[src/rtl/uart_host_ctrl_if.sv]
// ---------------------------------------------------------------------------
// uart_host_ctrl_if
// Wishbone classic bus bundle between the UART host controller (master) and
// the 8250-style UART register file (slave).
//
// Signals:
//   ADR_O  [31:0]  byte address of the UART register being accessed
//   DAT_O  [31:0]  write data, byte in [7:0], upper bits zero
//   DAT_I  [31:0]  read data, only [7:0] is meaningful
//   WE_O           1 = write, 0 = read
//   SEL_O  [3:0]   byte lane select, 4'b0001 during a strobe, else 0
//   STB_O          strobe
//   CYC_O          bus cycle
//   ACK_I          slave acknowledge
// ---------------------------------------------------------------------------
interface uart_host_ctrl_if;
    logic [31:0] ADR_O;
    logic [31:0] DAT_O;
    logic [31:0] DAT_I;
    logic        WE_O;
    logic [3:0]  SEL_O;
    logic        STB_O;
    logic        CYC_O;
    logic        ACK_I;

    modport master (
        output ADR_O,
        output DAT_O,
        output WE_O,
        output SEL_O,
        output STB_O,
        output CYC_O,
        input  DAT_I,
        input  ACK_I
    );

    modport slave (
        input  ADR_O,
        input  DAT_O,
        input  WE_O,
        input  SEL_O,
        input  STB_O,
        input  CYC_O,
        output DAT_I,
        output ACK_I
    );
endinterface

[src/rtl/uart_host_ctrl.sv]
// ---------------------------------------------------------------------------
// uart_host_ctrl
// Wishbone master that initialises an 8250 UART (baud divisor, line control,
// FIFO, interrupt and modem control) and then polls the line status register
// to move bytes between a one-entry user TX buffer and a one-entry user RX
// holding register.
//
// Ports:
//   CLK_I       clock, all state changes on the rising edge
//   RST_I       asynchronous active-low reset
//   wb          Wishbone master bundle (uart_host_ctrl_if.master)
//   tx_valid    user offers tx_data
//   tx_data     byte to transmit
//   tx_ready    controller accepts tx_data this cycle
//   rx_valid    received byte available on rx_data
//   rx_data     received byte
//   rx_ready    user consumes rx_data
//   init_done   UART initialisation sequence finished
//   bus_err     sticky flag, some bus transaction timed out
// ---------------------------------------------------------------------------
module uart_host_ctrl #(
    parameter logic [31:0] BASE_ADDR = 32'h1250_0000,
    parameter logic [15:0] DIVISOR   = 16'd27,
    parameter logic [7:0]  LCR_VAL   = 8'h03,
    parameter logic [7:0]  TIMEOUT   = 8'd64
) (
    input  logic                    CLK_I,
    input  logic                    RST_I,
    uart_host_ctrl_if.master        wb,
    input  logic                    tx_valid,
    input  logic [7:0]              tx_data,
    output logic                    tx_ready,
    output logic                    rx_valid,
    output logic [7:0]              rx_data,
    input  logic                    rx_ready,
    output logic                    init_done,
    output logic                    bus_err
);

    typedef enum logic [1:0] {
        INIT,
        POLL,
        WR_THR,
        RD_RHR
    } state_t;

    localparam logic [2:0] OFS_DATA = 3'd0;
    localparam logic [2:0] OFS_IER  = 3'd1;
    localparam logic [2:0] OFS_FCR  = 3'd2;
    localparam logic [2:0] OFS_LCR  = 3'd3;
    localparam logic [2:0] OFS_MCR  = 3'd4;
    localparam logic [2:0] OFS_LSR  = 3'd5;

    state_t      r_state;
    logic [2:0]  r_initStep;
    logic        r_stb;
    logic        r_we;
    logic [3:0]  r_sel;
    logic [31:0] r_adr;
    logic [7:0]  r_dat;
    logic [7:0]  r_waitCnt;
    logic        r_txFull;
    logic [7:0]  r_txData;
    logic        r_rxValid;
    logic [7:0]  r_rxData;
    logic        r_initDone;
    logic        r_busErr;

    state_t      w_nextState;
    logic [2:0]  w_nextInitStep;
    logic        w_ack;
    logic        w_timeout;
    logic        w_done;
    logic        w_issue;
    logic [7:0]  w_rdByte;
    logic [2:0]  w_offset;
    logic        w_issueWe;
    logic [7:0]  w_issueDat;
    logic [31:0] w_issueAdr;
    logic        w_txClear;
    logic        w_rxLoad;
    logic        w_txReady;

    // A transaction finishes either on a real acknowledge or when the wait
    // counter has seen TIMEOUT strobe cycles without one. A timed-out read
    // behaves as if the slave returned zero, so the FSM never stalls.
    assign w_ack      = r_stb & wb.ACK_I;
    assign w_timeout  = r_stb & ~wb.ACK_I & (r_waitCnt == (TIMEOUT - 8'd1));
    assign w_done     = w_ack | w_timeout;
    assign w_rdByte   = w_ack ? wb.DAT_I[7:0] : 8'h00;
    assign w_issue    = ~r_stb;
    assign w_issueAdr = BASE_ADDR + {29'd0, w_offset};
    assign w_txReady  = r_initDone & ~r_txFull;

    assign wb.CYC_O   = r_stb;
    assign wb.STB_O   = r_stb;
    assign wb.WE_O    = r_we;
    assign wb.SEL_O   = r_sel;
    assign wb.ADR_O   = r_adr;
    assign wb.DAT_O   = {24'h000000, r_dat};

    assign tx_ready   = w_txReady;
    assign rx_valid   = r_rxValid;
    assign rx_data    = r_rxData;
    assign init_done  = r_initDone;
    assign bus_err    = r_busErr;

    // State register for the controller FSM plus the index into the
    // seven-write initialisation sequence.
    always_ff @(posedge CLK_I or negedge RST_I) begin
        if (!RST_I) begin
            r_state    <= INIT;
            r_initStep <= 3'd0;
        end else begin
            r_state    <= w_nextState;
            r_initStep <= w_nextInitStep;
        end
    end

    // Next-state logic. Each state describes the single transaction it wants
    // on the bus; the state only advances when that transaction is done.
    // In POLL the freshly read LSR decides where to go, with TX taking
    // priority over RX when both the THR-empty and data-ready bits are set.
    always_comb begin
        w_nextState    = r_state;
        w_nextInitStep = r_initStep;
        w_offset       = OFS_LSR;
        w_issueWe      = 1'b0;
        w_issueDat     = 8'h00;
        w_txClear      = 1'b0;
        w_rxLoad       = 1'b0;
        case (r_state)
            INIT: begin
                w_issueWe = 1'b1;
                case (r_initStep)
                    3'd0: begin
                        w_offset   = OFS_LCR;
                        w_issueDat = 8'h80 | LCR_VAL;
                    end
                    3'd1: begin
                        w_offset   = OFS_DATA;
                        w_issueDat = DIVISOR[7:0];
                    end
                    3'd2: begin
                        w_offset   = OFS_IER;
                        w_issueDat = DIVISOR[15:8];
                    end
                    3'd3: begin
                        w_offset   = OFS_LCR;
                        w_issueDat = LCR_VAL;
                    end
                    3'd4: begin
                        w_offset   = OFS_FCR;
                        w_issueDat = 8'h07;
                    end
                    3'd5: begin
                        w_offset   = OFS_IER;
                        w_issueDat = 8'h00;
                    end
                    default: begin
                        w_offset   = OFS_MCR;
                        w_issueDat = 8'h03;
                    end
                endcase
                if (w_done) begin
                    if (r_initStep == 3'd6) begin
                        w_nextState    = POLL;
                        w_nextInitStep = 3'd0;
                    end else begin
                        w_nextInitStep = r_initStep + 3'd1;
                    end
                end
            end
            POLL: begin
                w_offset = OFS_LSR;
                if (w_done) begin
                    if (w_rdByte[5] && r_txFull) begin
                        w_nextState = WR_THR;
                    end else if (w_rdByte[0] && !r_rxValid) begin
                        w_nextState = RD_RHR;
                    end else begin
                        w_nextState = POLL;
                    end
                end
            end
            WR_THR: begin
                w_offset   = OFS_DATA;
                w_issueWe  = 1'b1;
                w_issueDat = r_txData;
                if (w_done) begin
                    w_txClear   = 1'b1;
                    w_nextState = POLL;
                end
            end
            RD_RHR: begin
                w_offset = OFS_DATA;
                if (w_done) begin
                    w_rxLoad    = 1'b1;
                    w_nextState = POLL;
                end
            end
            default: begin
                w_nextState    = INIT;
                w_nextInitStep = 3'd0;
            end
        endcase
    end

    // Bus output registers. A new transaction is launched whenever the bus
    // is idle, and completion drops everything back to zero; because launch
    // and completion never share an edge, there is always at least one idle
    // cycle between transactions.
    always_ff @(posedge CLK_I or negedge RST_I) begin
        if (!RST_I) begin
            r_stb <= 1'b0;
            r_we  <= 1'b0;
            r_sel <= 4'b0000;
            r_adr <= 32'h0000_0000;
            r_dat <= 8'h00;
        end else if (w_done) begin
            r_stb <= 1'b0;
            r_we  <= 1'b0;
            r_sel <= 4'b0000;
            r_adr <= 32'h0000_0000;
            r_dat <= 8'h00;
        end else if (w_issue) begin
            r_stb <= 1'b1;
            r_we  <= w_issueWe;
            r_sel <= 4'b0001;
            r_adr <= w_issueAdr;
            r_dat <= w_issueDat;
        end
    end

    // Wait counter counts strobe cycles that saw no acknowledge; bus_err is
    // sticky so software can tell that at least one access was fabricated.
    always_ff @(posedge CLK_I or negedge RST_I) begin
        if (!RST_I) begin
            r_waitCnt <= 8'd0;
            r_busErr  <= 1'b0;
        end else begin
            if (w_done) begin
                r_waitCnt <= 8'd0;
            end else if (r_stb) begin
                r_waitCnt <= r_waitCnt + 8'd1;
            end
            if (w_timeout) begin
                r_busErr <= 1'b1;
            end
        end
    end

    // init_done rises on the edge after the last init write has completed,
    // i.e. the first edge seen outside the INIT state.
    always_ff @(posedge CLK_I or negedge RST_I) begin
        if (!RST_I) begin
            r_initDone <= 1'b0;
        end else if (r_state != INIT) begin
            r_initDone <= 1'b1;
        end
    end

    // Single-entry TX buffer. Accepting a new byte wins over the clear from a
    // finished THR write so a byte accepted on that edge is never lost.
    always_ff @(posedge CLK_I or negedge RST_I) begin
        if (!RST_I) begin
            r_txFull <= 1'b0;
            r_txData <= 8'h00;
        end else if (tx_valid && w_txReady) begin
            r_txFull <= 1'b1;
            r_txData <= tx_data;
        end else if (w_txClear) begin
            r_txFull <= 1'b0;
        end
    end

    // RX holding register. rx_ready only matters while a byte is waiting;
    // POLL never starts an RHR read while rx_valid is set, so a load and a
    // consume cannot collide.
    always_ff @(posedge CLK_I or negedge RST_I) begin
        if (!RST_I) begin
            r_rxValid <= 1'b0;
            r_rxData  <= 8'h00;
        end else if (w_rxLoad) begin
            r_rxValid <= 1'b1;
            r_rxData  <= w_rdByte;
        end else if (r_rxValid && rx_ready) begin
            r_rxValid <= 1'b0;
        end
    end

endmodule

[src/flat_wrapper.sv]
// flat-port wrapper written by rule: the top's interface ports become plain ports
module uart_host_ctrl_flat 
#(
    parameter logic [31:0] BASE_ADDR = 32'h1250_0000,
    parameter logic [15:0] DIVISOR   = 16'd27,
    parameter logic [7:0]  LCR_VAL   = 8'h03,
    parameter logic [7:0]  TIMEOUT   = 8'd64
)
  (CLK_I, RST_I, tx_valid, tx_data, tx_ready, rx_valid, rx_data, rx_ready, init_done, bus_err, wb_ADR_O, wb_DAT_O, wb_WE_O, wb_SEL_O, wb_STB_O, wb_CYC_O, wb_DAT_I, wb_ACK_I);
  uart_host_ctrl_if wb_i ();
  input  logic CLK_I;
  input  logic RST_I;
  input  logic tx_valid;
  input  logic [7:0] tx_data;
  output logic tx_ready;
  output logic rx_valid;
  output logic [7:0] rx_data;
  input  logic rx_ready;
  output logic init_done;
  output logic bus_err;
  output wire logic [$bits(wb_i.ADR_O)-1:0] wb_ADR_O;
  output wire logic [$bits(wb_i.DAT_O)-1:0] wb_DAT_O;
  output wire logic [$bits(wb_i.WE_O)-1:0] wb_WE_O;
  output wire logic [$bits(wb_i.SEL_O)-1:0] wb_SEL_O;
  output wire logic [$bits(wb_i.STB_O)-1:0] wb_STB_O;
  output wire logic [$bits(wb_i.CYC_O)-1:0] wb_CYC_O;
  input wire logic [$bits(wb_i.DAT_I)-1:0] wb_DAT_I;
  input wire logic [$bits(wb_i.ACK_I)-1:0] wb_ACK_I;
  assign wb_ADR_O = wb_i.ADR_O;
  assign wb_DAT_O = wb_i.DAT_O;
  assign wb_WE_O = wb_i.WE_O;
  assign wb_SEL_O = wb_i.SEL_O;
  assign wb_STB_O = wb_i.STB_O;
  assign wb_CYC_O = wb_i.CYC_O;
  assign wb_i.DAT_I = wb_DAT_I;
  assign wb_i.ACK_I = wb_ACK_I;
  uart_host_ctrl #(.BASE_ADDR(BASE_ADDR), .DIVISOR(DIVISOR), .LCR_VAL(LCR_VAL), .TIMEOUT(TIMEOUT)) u_core (.CLK_I(CLK_I), .RST_I(RST_I), .wb(wb_i), .tx_valid(tx_valid), .tx_data(tx_data), .tx_ready(tx_ready), .rx_valid(rx_valid), .rx_data(rx_data), .rx_ready(rx_ready), .init_done(init_done), .bus_err(bus_err));
endmodule
[config.mk]
export PLATFORM = asap7
export DESIGN_NAME = uart_host_ctrl_flat
export DESIGN_NICKNAME = d
export VERILOG_FILES = /design/src/rtl/uart_host_ctrl_if.sv /design/src/rtl/uart_host_ctrl.sv /design/src/flat_wrapper.sv
export SDC_FILE = /design/constraint.sdc
export NUM_CORES = 1
export LEC_CHECK = 0
export ABC_AREA = 1
export BUFFER_PORTS_ARGS = -buffer_cell BUFx2_ASAP7_75t_R
export CORE_MARGIN = 2.5
export CORE_UTILIZATION = 30
export CORNER = BC
export DETAILED_ROUTE_END_ITERATION = 7
export GPL_ROUTABILITY_DRIVEN = 0
export HOLD_SLACK_MARGIN = 5.0
export MAX_ROUTING_LAYER = M5
export SYNTH_ARGS = -nofsm -noshare
export SYNTH_HDL_FRONTEND = slang
export SYNTH_SLANG_ARGS = --single-unit
[constraint.sdc]
# times in ps, capacitances in fF
create_clock -name CLK_I -period 180 [get_ports CLK_I]
set_input_delay 45 -clock CLK_I [delete_from_list [all_inputs] [get_ports CLK_I]]
set_output_delay 45 -clock CLK_I [all_outputs]
set_load 3 [all_outputs]
==> impl_metrics.json <==
{
  "finalHoldViolCount": 0,
  "initial_core_util_pct": 30.91,
  "drt_iter0_drc": 35,
  "portBuffers": 51,
  "ios": 128,
  "num_rows": 43,
  "wl_per_cell_um": 1.825,
  "p_int_w": 0.0009874,
  "clk_latency_ps": 43,
  "cts_sinks": 47,
  "fmaxAchievable_mhz": 5612,
  "overflow": 0,
  "p_clk_share_pct": 14.0,
  "pwr-share-seq_pct": 35.2,
  "synth-seq-cells": 47,
  "power_frac_comb_pct": 50.8,
  "ys_seq_area_share_pct": 41.98,
  "reg2reg_depth": 8,
  "maxCapViolCount": 0,
  "crit_arrival_ps": 133,
  "hold_depth": 2,
  "nets": 488,
  "netSwitchingFraction_pct": 43.71,
  "rsz0062_at_grt": "yes",
  "final_core_util_pct": 37.93,
  "status": "finished, final reports clean",
  "crit_type": "reg -> out",
  "cp_data_required_time_ps": 135,
  "cp-end-kind": "output port",
  "synthFlopType": "DFFASRHQNx1",
  "clkSlewWorstSetupHoldPaths_ps": 20,
  "dr.pass1.iters": 2,
  "cellPowerDensity_nw_per_um2": 33690,
  "p_leak_nw": 23.81,
  "grt_max_degree": 21,
  "drive_gt1_share_pct": 28.83,
  "drc": 0,
  "die_w_um": 16.89,
  "diodes": 0,
  "slew_headroom_pct": 79.68,
  "syn_area_um2": 42.44,
  "irDropWorstVdd_mv": 5.544,
  "vias": 2794,
  "ant_nets": 0,
  "period_minus_slack_ps": 178.2,
  "wirelength_um": 967,
  "total_power_w": 0.001754,
  "die_area_um2": 285.4,
  "setup_violations": 0,
  "design.core.area_um2": 137.3,
  "grt_first_pass_wirelength_um": 1489,
  "slew_violations": 0,
  "hpwl_um": 804.2,
  "syn_inst": 326,
  "syn_avg_cell_area_um2": 0.1302,
  "cp_max_fo": 4,
  "critPathLaunchType": "flip-flop",
  "hold_ws_ps": 12.17,
  "switchingPower_w": 0.0007669,
  "tightest_slew_ps": 65.04,
  "syn_to_final_growth_pct": 22.71,
  "cts_tree": "done",
  "die_h_um": 16.89,
  "final_area_um2": 52.08,
  "clk_path_buf_depth": 2,
  "cts_inserted_buffers": 5,
  "hp-class": "in -> reg",
  "grt.total_usage_pct": 5.419,
  "fin_crit_sh_pct": 98.99,
  "dpl-instance-area_um2": 49.64,
  "vias_per_cell": 5.272,
  "htree_levels": 2,
  "grt_pass1_vias": 2693,
  "fin_skew_ps": 2.876,
  "synth_cell_types": 30,
  "async_reset_ff_share_pct": 100.0,
  "cts-root-buf": "BUFx4",
  "yosys_warnings": 1
}
## state kept, by name, indices dropped and copies added (netlist names), 2 cells and up
name	cells
u_core.r_initStep	3
u_core.r_waitCnt	8
u_core.rx_data	8
u_core.r_txData	8
u_core.wb.ADR_O	4
u_core.r_dat	8
u_core.r_state	2
## per-layer routing
metal	track usage, %	routed length, um	vias to the layer above
M7	-	0	-
M6	-	0	0
M5	1.334	48	0
M4	2.936	142	55
M3	7.763	430	179
M2	8.423	345	1470
M1	-	-	1090
## cell type report
| cell class | instances | area, um2 |
|---|---|---|
| fill | 725 | 85.22 |
| tie | 99 | 4.330 |
| clock buffer | 8 | 0.9331 |
| multi-input combinational | 155 | 17.26 |
| inverter | 56 | 2.552 |
| timing repair buffer | 79 | 6.678 |
| tap | 86 | 2.508 |
| sequential | 47 | 17.82 |
## what timing repair did
item / CTS / global route
endpoints found under the hold margin: 1 / 1
hold buffers: 1 / 1
cloned: 0 / 1
setup buffers: 6 / 0
setup endpoints to repair: 3 / 26
resized for setup: 13 / 7
pin swaps: 0 / 2
## cells in the mapped netlist, types with 2 or more instances
library cell,number,share of area [%]
AND3x1,8,1.6
AOI21x1,7,1.9
AOI22x1,2,0.69
INVx2,2,0.27
NOR2x2,5,1.7
AND3x4,3,1.4
BUFx2,62,11
AND2x2,7,1.4
AO21x1,14,2.9
NAND2x2,12,4.1
NOR3x1,4,1.5
DFFASRHQNx1,47,42
NOR2x1,23,4.7
BUFx3,2,0.41
AND4x1,2,0.48
OR4x1,11,2.6
INVx1,53,5.5
NAND2x1,19,3.9
OA21x2,2,0.48
BUFx6f,3,1.0
OAI21x1,27,7.4
NAND3x1,3,1.1
## placed cells by master, fill, tap and decap left out
| master | instances |
|---|---|
| AO21x1 | 14 |
| INVx1 | 51 |
| BUFx6f | 5 |
| AND3x4 | 3 |
| BUFx8 | 2 |
| OAI22x1 | 1 |
| BUFx2 | 51 |
| NAND3x1 | 3 |
| OA21x2 | 2 |
| AND2x4 | 2 |
| AND3x1 | 8 |
| INVx4 | 1 |
| AND2x2 | 6 |
| NOR3x1 | 4 |
| OR2x2 | 1 |
| AOI21x1 | 7 |
| NOR2x2 | 7 |
| TIELOx1 | 52 |
| OAI21x1 | 27 |
| NAND2x2 | 14 |
| AND4x1 | 2 |
| BUFx4 | 5 |
| INVx2 | 4 |
| BUFx12f | 1 |
| NOR2x1 | 21 |
| NAND2x1 | 18 |
| OR4x1 | 11 |
| AO22x1 | 1 |
| XNOR2x2 | 1 |
| DFFASRHQNx1 | 47 |
| AOI22x1 | 2 |
| BUFx3 | 22 |
| TIEHIx1 | 47 |
| BUFx4f | 1 |
## worst max-delay path: stages (launching register included)
cell	delay, ps
DFFASRHQNx1	53
INVx4	10
BUFx12f	14
BUFx6f	12
## worst paths after layout
kind | end | slack, ps | from
setup / recovery | wb_STB_O | 2 | u_core.wb.CYC_O
hold / removal | u_core.r_txData[6] | 12 | tx_data[6]
setup reg to reg | u_core.r_dat[1] | 6 | u_core.wb.CYC_O
hold reg to reg | u_core.r_dat[6] | 38 | u_core.r_dat[6]
max in group asynchronous | u_core.r_dat[0] | 110 | RST_I
min in group asynchronous | u_core.rx_data[2] | 17 | RST_I
## through the flow
step | setup slack [ps] | std cells | setup TNS (ps)
2_1_floorplan | 2.589 | 423 | 0
5_1_grt | -4.850 | 530 | -15.79
4_1_cts | 0.1451 | 528 | 0
6_report | 1.818 | 530 | 0
3_3_place_gp | 1.017 | 513 | 0
3_5_place_dp | 2.534 | 513 | 0
## cells by family (layout without fill, tap and decap cells)
logic type | Yosys count | in the layout | synth area share [%]
other | 2 | 99 | 0.2061
xor gates and xnor gates | 1 | 1 | 0.3779
DFF | 47 | 47 | 41.98
buffers and inverters | 123 | 143 | 18.04
AOI/OAI and AO/OA | 54 | 54 | 14.05
and+or+nand+nor | 99 | 100 | 25.35
## power by group through the flow
stage / clock network [W] / registers, W / logic [W]
2_1_floorplan: 0 / 0.000610 / 0.000712
6_report: 0.000246 / 0.000618 / 0.000890
3_5_place_dp: 0 / 0.000626 / 0.000865
3_3_place_gp: 0 / 0.000626 / 0.000860
4_1_cts: 0.000253 / 0.000618 / 0.000890
5_1_grt: 0.000264 / 0.000626 / 0.000944
Note: power is estimated with default switching activity, not from simulation.
